==> config.mk <==
export PLATFORM = asap7
export DESIGN_NAME = sn74hc4017_flat
export DESIGN_NICKNAME = d
export VERILOG_FILES = /design/src/rtl/sn74hc4017_pkg.sv /design/src/rtl/sn74hc4017_if.sv /design/src/rtl/sn74hc4017_johnson5.sv /design/src/rtl/sn74hc4017.sv /design/src/flat_wrapper.sv
export SDC_FILE = /design/constraint.sdc
export NUM_CORES = 1
export LEC_CHECK = 0
export BUFFER_PORTS_ARGS = -buffer_cell BUFx2_ASAP7_75t_R
export CELL_PAD_IN_SITES_DETAIL_PLACEMENT = 1
export CELL_PAD_IN_SITES_GLOBAL_PLACEMENT = 1
export CORE_MARGIN = 2.5
export CORE_UTILIZATION = 37
export CORNER = TC
export CTS_CLUSTER_DIAMETER = 30
export DETAILED_ROUTE_END_ITERATION = 12
export PLACE_DENSITY_LB_ADDON = 0.1
export SLEW_MARGIN = 40
export SYNTH_ARGS = -nofsm -noshare
export SYNTH_HDL_FRONTEND = slang
export SYNTH_SLANG_ARGS = --single-unit
==> constraint.sdc <==
# times in ps, capacitances in fF
create_clock -name clk -period 320 [get_ports clk]
set_clock_uncertainty 15 [all_clocks]
set_input_delay 64 -clock clk [delete_from_list [all_inputs] [get_ports clk]]
set_output_delay 64 -clock clk [all_outputs]
set_load 5 [all_outputs]
==> src/rtl/sn74hc4017_pkg.sv <==
// Shared constants for the SN74HC4017 decade counter: Johnson codes, pin map
// and decode helpers used by the counter core and the top-level pin wrapper.
package sn74hc4017_pkg;

  typedef logic [4:0] jcode_t;

  typedef struct packed {
    logic       co;
    logic [9:0] q;
  } decode_t;

  localparam jcode_t JC0 = 5'b00000;
  localparam jcode_t JC1 = 5'b00001;
  localparam jcode_t JC2 = 5'b00011;
  localparam jcode_t JC3 = 5'b00111;
  localparam jcode_t JC4 = 5'b01111;
  localparam jcode_t JC5 = 5'b11111;
  localparam jcode_t JC6 = 5'b11110;
  localparam jcode_t JC7 = 5'b11100;
  localparam jcode_t JC8 = 5'b11000;
  localparam jcode_t JC9 = 5'b10000;

  localparam jcode_t JC_TABLE [10] = '{JC0, JC1, JC2, JC3, JC4, JC5, JC6, JC7, JC8, JC9};

  // Package pin carrying Qn, indexed by count n.
  localparam int Q_PIN [10] = '{3, 2, 4, 7, 10, 1, 5, 6, 9, 11};

  localparam logic [3:0] CO_LIMIT      = 4'd5;
  localparam logic [3:0] COUNT_ILLEGAL = 4'hF;

  function automatic logic [3:0] code_to_count(input jcode_t j);
    logic [3:0] c;
    c = COUNT_ILLEGAL;
    for (int n = 0; n < 10; n++) begin
      if (j == JC_TABLE[n]) c = 4'(n);
    end
    return c;
  endfunction

  function automatic int pin_to_q(input int pin);
    int idx;
    idx = 0;
    for (int n = 0; n < 10; n++) begin
      if (Q_PIN[n] == pin) idx = n;
    end
    return idx;
  endfunction

endpackage

==> src/rtl/sn74hc4017_if.sv <==
// Package-pin bundle of the SN74HC4017 except CLK (P14) and RESET (P15),
// which stay as plain ports on the device.
interface sn74hc4017_if;

  logic p13;
  logic p16;
  logic p8;

  logic p1;
  logic p2;
  logic p3;
  logic p4;
  logic p5;
  logic p6;
  logic p7;
  logic p9;
  logic p10;
  logic p11;
  logic p12;

  modport master (
    input  p13, p16, p8,
    output p1, p2, p3, p4, p5, p6, p7, p9, p10, p11, p12
  );

  modport slave (
    output p13, p16, p8,
    input  p1, p2, p3, p4, p5, p6, p7, p9, p10, p11, p12
  );

endinterface

==> src/rtl/sn74hc4017_johnson5.sv <==
// Five-stage Johnson register with async reset, count enable and recovery
// from any of the 22 codes outside the decade sequence.
module sn74hc4017_johnson5
  import sn74hc4017_pkg::*;
(
  input  logic   clk,
  input  logic   rst,
  input  logic   en,
  output jcode_t j
);

  // Illegal codes collapse straight to count 0 rather than walking the ring.
  always_ff @(posedge clk or posedge rst) begin
    if (rst) begin
      j <= JC0;
    end else if (en) begin
      if (code_to_count(j) == COUNT_ILLEGAL) begin
        j <= JC0;
      end else begin
        j <= {j[3:0], ~j[4]};
      end
    end
  end

endmodule

==> src/rtl/sn74hc4017.sv <==
// SN74HC4017 decade counter/divider: power gating, one-hot decode, carry-out
// and mapping of the decoded outputs onto the 16-pin DIP.
module sn74hc4017
  import sn74hc4017_pkg::*;
(
  input  logic         clk,
  input  logic         rst,
  sn74hc4017_if.master pins
);

  logic       powered;
  logic       core_rst;
  logic       core_en;
  jcode_t     j;
  logic [3:0] count;
  decode_t    dec;

  // Unpowered, the part ignores every input and simply keeps its state.
  assign powered  = pins.p16 & ~pins.p8;
  assign core_rst = rst & powered;
  assign core_en  = powered & ~pins.p13;

  sn74hc4017_johnson5 u_johnson5 (
    .clk (clk),
    .rst (core_rst),
    .en  (core_en),
    .j   (j)
  );

  assign count = code_to_count(j);

  always_comb begin
    dec = '0;
    for (int n = 0; n < 10; n++) begin
      dec.q[n] = (j == JC_TABLE[n]);
    end
    dec.co = (count != COUNT_ILLEGAL) && (count < CO_LIMIT);
  end

  localparam int IDX_P1  = pin_to_q(1);
  localparam int IDX_P2  = pin_to_q(2);
  localparam int IDX_P3  = pin_to_q(3);
  localparam int IDX_P4  = pin_to_q(4);
  localparam int IDX_P5  = pin_to_q(5);
  localparam int IDX_P6  = pin_to_q(6);
  localparam int IDX_P7  = pin_to_q(7);
  localparam int IDX_P9  = pin_to_q(9);
  localparam int IDX_P10 = pin_to_q(10);
  localparam int IDX_P11 = pin_to_q(11);

  assign pins.p1  = dec.q[IDX_P1];
  assign pins.p2  = dec.q[IDX_P2];
  assign pins.p3  = dec.q[IDX_P3];
  assign pins.p4  = dec.q[IDX_P4];
  assign pins.p5  = dec.q[IDX_P5];
  assign pins.p6  = dec.q[IDX_P6];
  assign pins.p7  = dec.q[IDX_P7];
  assign pins.p9  = dec.q[IDX_P9];
  assign pins.p10 = dec.q[IDX_P10];
  assign pins.p11 = dec.q[IDX_P11];
  assign pins.p12 = dec.co;

endmodule

==> src/flat_wrapper.sv <==
// flat-port wrapper written by rule: the top's interface ports become plain ports
module sn74hc4017_flat import sn74hc4017_pkg::*;
  (clk, rst, pins_p13, pins_p16, pins_p8, pins_p1, pins_p2, pins_p3, pins_p4, pins_p5, pins_p6, pins_p7, pins_p9, pins_p10, pins_p11, pins_p12);
  sn74hc4017_if pins_i ();
  input  logic clk;
  input  logic rst;
  input wire logic [$bits(pins_i.p13)-1:0] pins_p13;
  input wire logic [$bits(pins_i.p16)-1:0] pins_p16;
  input wire logic [$bits(pins_i.p8)-1:0] pins_p8;
  output wire logic [$bits(pins_i.p1)-1:0] pins_p1;
  output wire logic [$bits(pins_i.p2)-1:0] pins_p2;
  output wire logic [$bits(pins_i.p3)-1:0] pins_p3;
  output wire logic [$bits(pins_i.p4)-1:0] pins_p4;
  output wire logic [$bits(pins_i.p5)-1:0] pins_p5;
  output wire logic [$bits(pins_i.p6)-1:0] pins_p6;
  output wire logic [$bits(pins_i.p7)-1:0] pins_p7;
  output wire logic [$bits(pins_i.p9)-1:0] pins_p9;
  output wire logic [$bits(pins_i.p10)-1:0] pins_p10;
  output wire logic [$bits(pins_i.p11)-1:0] pins_p11;
  output wire logic [$bits(pins_i.p12)-1:0] pins_p12;
  assign pins_i.p13 = pins_p13;
  assign pins_i.p16 = pins_p16;
  assign pins_i.p8 = pins_p8;
  assign pins_p1 = pins_i.p1;
  assign pins_p2 = pins_i.p2;
  assign pins_p3 = pins_i.p3;
  assign pins_p4 = pins_i.p4;
  assign pins_p5 = pins_i.p5;
  assign pins_p6 = pins_i.p6;
  assign pins_p7 = pins_i.p7;
  assign pins_p9 = pins_i.p9;
  assign pins_p10 = pins_i.p10;
  assign pins_p11 = pins_i.p11;
  assign pins_p12 = pins_i.p12;
  sn74hc4017 u_core (.clk(clk), .rst(rst), .pins(pins_i));
endmodule
==> results.cfg, run 1 <==
[run]
maxCapViolations = 0

[timing]
worst-slew-pin-transition_ps = 56.9
finalMaxSlewViolations = 0
hold_violations = 0
max_freq_mhz = 3200
setup_violations = 0
period_minus_slack_ps = 313
relSlewSlack = 0.822
finalHoldWorstSlack_ps = 30.9
fin_tns_setup_ps = 0
min_period_over_period = 0.978
rsz0062_at_grt = false

[worst_setup_path]
crit_path_cell_trace = BUFx3 -> AO21x1 -> OA211x2 -> BUFx3
timing.critical_path.to_type = primary output
critical_path.startpoint_type = flop
crit_path_max_incr_delay_ps = 77
worst-endpoint-arrival_ps = 234
required_ps = 241
timing.critical_path.mode_cell = BUFx3_ASAP7_75t_R
cp_top_family = flip-flops
timing.critical_path.buf_inv = 2
critPathKind = flop to primary output
worst_path_max_delay_cell = DFFASRHQNx1_ASAP7_75t_R
critical_path_peak_fanout = 6

[clocking]
clock_root_buffer_master = BUFx2_ASAP7_75t_R
clk_pin_slew_ps = 13
ctsLongestPathBuffers = 2
worst_skew_pair.late_latency_ps = 36
cts-htree-levels = 1
tritoncts = done
numCtsBuffers = 3
cts_num_sinks = 5

[drt]
detail-route-antenna-nets = 0
via_per_inst = 5.56
wl_per_cell_um = 1.73
vias = 612
drt-pass1-iter-count = 2
detail_route.drc_violations = 0
detailedRoute.firstIterationViolations = 7
wirelength_um = 190

[grt]
overflow = 0
grt_first_pass_wirelength_um = 305
grt_max_degree = 9
first_global_vias = 630
track_usage = 0.0284

[synth]
post-synth-top-area-fraction = 0.297
post_synth_most_frequent_cells = 8 x INVx1_ASAP7_75t_R, 5 x AND2x2_ASAP7_75t_R, 5 x DFFASRHQNx1_ASAP7_75t_R, 5 x OR3x1_ASAP7_75t_R
synth.top_cells.by_area = DFFASRHQNx1_ASAP7_75t_R 30%, AND4x2_ASAP7_75t_R 7.3%, AND2x2_ASAP7_75t_R 6.8%
synth.distinct_cells = 20
async_flop_share = 1.00
synthesis.area_um2 = 6.39
synth.yosys.warnings = 1
library_cell_with_the_highest_instance_count_after_synthesis = INVx1_ASAP7_75t_R
yosysTopAreaCell = DFFASRHQNx1_ASAP7_75t_R
synth.ff_latch_count = 5
postSynthCellCount = 54
seq_area_frac_synth = 0.297
synth_flop_cell = DFFASRHQNx1_ASAP7_75t_R
syn_area_per_cell_um2 = 0.118

[power]
power.ir.vdd_worst_uv = 2930
switching_share = 0.447
power.combinational.fraction = 0.655
seqPwrFrac = 0.211
pwr_dens_nw_per_um2 = 16800
pwr-share-clk = 0.133
power.net_switching_w = 0.0000688
p_leak_nw = 7.70
power.internal_w = 0.0000850

[final_layout]
number_of_flip_flops_in_the_largest_register = 5
number_of_antenna_cells_inserted = 0
area_growth_pct = 42.9
post_layout_nonfiller_instances = 110
final_nets = 88
top_register = u_core.u_johnson5.j
biggestRegsByFlops = u_core.u_johnson5.j: 5 flops
post_route_cells_drive_above_1_share = 0.537

[placement]
globalplace.congestion = 0.476
dp_hpwl_um = 148
numPlacedInstances = 101
port_buffers = 15

[floorplanning]
core-area_um2 = 15.5
chipWidth_um = 9.15
rows = 14
dieArea_um2 = 83.8
die_y_um = 9.15
start_util = 0.412
ioPinCount = 16

[hold_path]
hp-class = input port to asynchronous set/reset pin

[outcome]
outcome = finished, final reports clean
-- power groups by stage --
stage          clock (W)  combinational [W]  sequential (W)
2_1_floorplan          0          0.0000786       0.0000303
3_3_place_gp           0          0.0000792       0.0000377
3_5_place_dp           0          0.0000789       0.0000383
4_1_cts        0.0000206          0.0000959       0.0000315
5_1_grt        0.0000214           0.000105       0.0000328
6_report       0.0000205           0.000101       0.0000325
-- kinds of logic (layout without fill, tap and decap cells) --
family | after synthesis | count (layout) | share of synthesized area
and+or+nand+nor | 27 | 27 | 0.422
buffers and inverters | 12 | 36 | 0.128
AOI/OAI and AO/OA | 9 | 9 | 0.146
DFF | 5 | 5 | 0.297
other | 1 | 5 | 0.00685
-- through the flow --
step           utilization  setup WS [ps]  total power (W)  cell area (µm²)
6_report             0.588           7.14         0.000154             9.13
5_1_grt              0.588          0.908         0.000159             9.13
4_1_cts              0.580           4.80         0.000148             9.00
3_5_place_dp         0.539           31.8         0.000117             8.35
3_3_place_gp         0.539           35.6         0.000117             8.35
2_1_floorplan            -           61.4         0.000109             6.56
-- cells in the final DEF (no fill, tap or decap) --
cell type | netlist | final
AO21x1_ASAP7_75t_R | 4 | 4
AND2x2_ASAP7_75t_R | 5 | 5
INVx2_ASAP7_75t_R | 0 | 2
NOR3x1_ASAP7_75t_R | 1 | 1
NOR2x2_ASAP7_75t_R | 1 | 1
OR4x1_ASAP7_75t_R | 1 | 1
AND3x1_ASAP7_75t_R | 4 | 4
DFFASRHQNx1_ASAP7_75t_R | 5 | 5
NOR2x1_ASAP7_75t_R | 2 | 2
INVx1_ASAP7_75t_R | 8 | 6
BUFx3_ASAP7_75t_R | 2 | 10
AND5x1_ASAP7_75t_R | 1 | 1
TIEHIx1_ASAP7_75t_R | 1 | 5
AND4x1_ASAP7_75t_R | 3 | 3
OR3x1_ASAP7_75t_R | 5 | 5
AO221x1_ASAP7_75t_R | 1 | 1
BUFx2_ASAP7_75t_R | 0 | 18
OA21x2_ASAP7_75t_R | 1 | 1
OA211x2_ASAP7_75t_R | 2 | 2
AND4x2_ASAP7_75t_R | 4 | 4
AO21x2_ASAP7_75t_R | 1 | 1
-- worst paths after layout --
kind | start | endpoint | slack, ps | cells past startpoint
max in group asynchronous | pins_p16 | u_core.u_johnson5.j[1]$_DFFE_PP0P_ | 230 | 3
worst max register to register | u_core.u_johnson5.j[2]$_DFFE_PP0P_ | u_core.u_johnson5.j[3]$_DFFE_PP0P_ | 78 | 5
worst max-delay path | u_core.u_johnson5.j[2]$_DFFE_PP0P_ | pins_p12 | 7 | 4
worst min-delay path | pins_p8 | u_core.u_johnson5.j[4]$_DFFE_PP0P_ | 31 | 2
worst min register to register | u_core.u_johnson5.j[4]$_DFFE_PP0P_ | u_core.u_johnson5.j[4]$_DFFE_PP0P_ | 76 | 3
min in group clk | pins_p13 | u_core.u_johnson5.j[4]$_DFFE_PP0P_ | 60 | 3
-- repair_timing --
action                     in CTS  in global routing
setup endpoints to repair       4                  1
setup buffers                   4                  1
pin swaps                       0                  0
cloned                          0                  0
hold buffers                    0                  0
gates resized for setup         0                  3
-- final cells by class --
type	count	area, µm²
Fill cell	138	6.39
Inverter	8	0.379
Tap cell	28	0.816
Timing Repair Buffer	24	1.90
Tie cell	5	0.219
Sequential cell	5	1.90
Multi-Input combinational cell	36	3.63
Clock buffer	4	0.292
-- metal layers --
| metal | vias up | routed length [µm] | global-route usage |
|---|---|---|---|
| M5 | 0 | 11 | 0.0158 |
| M1 | 241 | - | - |
| M4 | 13 | 23 | 0.0184 |
| M7 | - | 0 | 0 |
| M6 | 0 | 0 | 0 |
| M3 | 44 | 92 | 0.0583 |
| M2 | 314 | 61 | 0.0461 |
Power figures use the tool's default switching activity.
==> run 2: changes to the inputs <==
--- a/config.mk
+++ b/config.mk
@@ -9,7 +9,7 @@
 export CELL_PAD_IN_SITES_DETAIL_PLACEMENT = 1
 export CELL_PAD_IN_SITES_GLOBAL_PLACEMENT = 1
 export CORE_MARGIN = 2.5
-export CORE_UTILIZATION = 37
+export CORE_UTILIZATION = 39
 export CORNER = TC
 export CTS_CLUSTER_DIAMETER = 30
 export DETAILED_ROUTE_END_ITERATION = 12
==> constraint.sdc (replaced) <==
# times in ps, capacitances in fF
create_clock -name clk -period 386 [get_ports clk]
set_clock_uncertainty 15 [all_clocks]
set_input_delay 77.2 -clock clk [delete_from_list [all_inputs] [get_ports clk]]
set_output_delay 77.2 -clock clk [all_outputs]
set_load 5 [all_outputs]
==> results.cfg, run 2 (same netlist as run 1, synthesis figures left out) <==
[worst_setup_path]
critical_path_capture_point = pins_p7
timing.critical_path.to_type = primary output
worstReg2RegEnd = u_core.u_johnson5.j[2]$_DFFE_PP0P_
reg2regPathDepth = 4
worst_path_max_delay_cell = DFFASRHQNx1_ASAP7_75t_R
crit_path_cell_trace = INVx1 -> AND4x1 -> AND2x2 -> BUFx2
critical_path_cell_count = 4
cp-startpoint = u_core.u_johnson5.j[1]$_DFFE_PP0P_
timing.critical_path.buf_inv = 2
register_to_register_setup_slack_ps = 139
critical_path.startpoint_type = flop
critPathKind = flop to primary output
cp_top_family = flip-flops
r2r_start = u_core.u_johnson5.j[1]$_DFFE_PP0P_
worst-endpoint-arrival_ps = 268
crit_path_max_incr_delay_ps = 93
required_ps = 294
critical_path_peak_fanout = 10

[placement]
port_buffers = 15
dpl-instance-area_um2 = 8.00
globalplace.congestion = 0.463
dp_hpwl_um = 138

[power]
power.combinational.fraction = 0.525
power.ir.vdd_worst_uv = 1960
overall_power_of_the_completed_layout_w = 0.000108
power.internal_w = 0.0000570
p_leak_nw = 6.41
seqPwrFrac = 0.321
pwr-share-clk = 0.155
power.net_switching_w = 0.0000510
switching_share = 0.472
pwr_dens_nw_per_um2 = 13000

[drt]
detail_route.drc_violations = 0
vias = 559
detailedRoute.firstIterationViolations = 10
wirelength_um = 164
m3WireLength_um = 75
detail-route-antenna-nets = 0
m4RoutedLength_um = 17
drt-pass1-iter-count = 3
wl_per_cell_um = 1.62
routedLengthm2_um = 57
via_per_inst = 5.53

[grt]
grtUsagem2 = 0.0501
grt_first_pass_wirelength_um = 277
groute.layer.m4.usage = 0.0144
global_route_m3_utilization = 0.0503
first_global_vias = 551
global_route.peak_usage_layer = M3
grt_max_degree = 12
track_usage = 0.0268
overflow = 0

[timing]
period_minus_slack_ps = 360
fin_tns_setup_ps = 0
max_freq_mhz = 2780
setup_violations = 0
worst-slew-pin-transition_ps = 88.1
hold_violations = 0
min_period_over_period = 0.933
finalMaxSlewViolations = 0
relSlewSlack = 0.725
rsz0062_at_grt = false

[final_layout]
multiInputGateArea_um2 = 3.63
area_of_all_placed_cells_without_fillers_um2 = 8.30
biggestRegsByFlops = u_core.u_johnson5.j: 5 flops
mostFrequentLayoutCells = 19 x BUFx2_ASAP7_75t_R, 8 x INVx1_ASAP7_75t_R
area_growth_pct = 29.9
post_route_cells_drive_above_1_share = 0.452
number_of_antenna_cells_inserted = 0
mostFrequentLayoutCell = BUFx2_ASAP7_75t_R
final_nets = 79
postLayoutCoreUtil = 0.549
final.fill_count = 123
top_register = u_core.u_johnson5.j
regArea_um2 = 1.90
number_of_flip_flops_in_the_largest_register = 5

[run]
maxCapViolations = 0

[clocking]
clk_pin_slew_ps = 14
cts-htree-levels = 1
clock_root_buffer_master = BUFx2_ASAP7_75t_R
tritoncts = done
ctsResizeCount = 0
number_of_post_cts_setup_repair_buffers = 0
numCtsBuffers = 3
cts_num_sinks = 5
hold_buffers = 0
ctsLongestPathBuffers = 2
worst_skew_pair.late_latency_ps = 36

[floorplanning]
core-area_um2 = 15.1
ioPinCount = 16
rows = 14
dieArea_um2 = 81.8
start_util = 0.423
chipWidth_um = 9.05
die_y_um = 9.05

[outcome]
outcome = finished, final reports clean

[hold_path]
hp-class = input port to asynchronous set/reset pin
==> run 2: changes by cell type in the layout (fill, tap and decap cells not counted) <==
cell	previous run	this run
BUFx3_ASAP7_75t_R	10	0
INVx1_ASAP7_75t_R	6	8
INVx2_ASAP7_75t_R	2	0
BUFx2_ASAP7_75t_R	18	19
==> run 2: cell type report <==
class	count	share of cell area
sequential	5	0.228
timing repair buffer	15	0.132
tie	5	0.0264
multi-input combinational	36	0.438
tap	28	0.0984
inverter	8	0.0422
clock buffer	4	0.0351
==> run 2: power by group through the flow <==
| stage | clock, W | combinational [W] | sequential (W) |
|---|---|---|---|
| after global routing | 0.0000175 | 0.0000598 | 0.0000354 |
| after floorplan | 0 | 0.0000652 | 0.0000251 |
| final | 0.0000167 | 0.0000567 | 0.0000346 |
| after CTS | 0.0000167 | 0.0000575 | 0.0000344 |
| after detailed placement | 0 | 0.0000573 | 0.0000347 |
| after global placement | 0 | 0.0000571 | 0.0000346 |
==> run 2: worst min-delay path by stage <==
stage,startpoint,to,slack [ps],depth (start not counted)
after floorplan,pins_p8,u_core.u_johnson5.j[0]$_DFFE_PP0P_,59,1
after global placement,pins_p8,u_core.u_johnson5.j[1]$_DFFE_PP0P_,83,2
after detailed placement,pins_p8,u_core.u_johnson5.j[1]$_DFFE_PP0P_,83,2
after CTS,pins_p8,u_core.u_johnson5.j[1]$_DFFE_PP0P_,44,2
after global routing,pins_p8,u_core.u_johnson5.j[2]$_DFFE_PP0P_,45,2
final,pins_p8,u_core.u_johnson5.j[1]$_DFFE_PP0P_,43,2
==> run 2: per-stage QoR <==
| stage | hold WS, ps | setup slack, ps | cells |
|---|---|---|---|
| finish | 43.3 | 25.9 | 101 |
| global placement | 82.9 | 71.7 | 97 |
| global route | 45.3 | 19.3 | 101 |
| detailed placement | 83.3 | 67.6 | 97 |
| floorplan | 58.8 | 114 | 58 |
| CTS | 43.9 | 27.5 | 101 |
==> run 2: metal layers <==
| layer | vias up | share of wire |
|---|---|---|
| M4 | 11 | 0.10 |
| M7 | - | 0 |
| M6 | 0 | 0 |
| M1 | 223 | - |
| M3 | 28 | 0.46 |
| M5 | 0 | 0.085 |
| M2 | 297 | 0.35 |
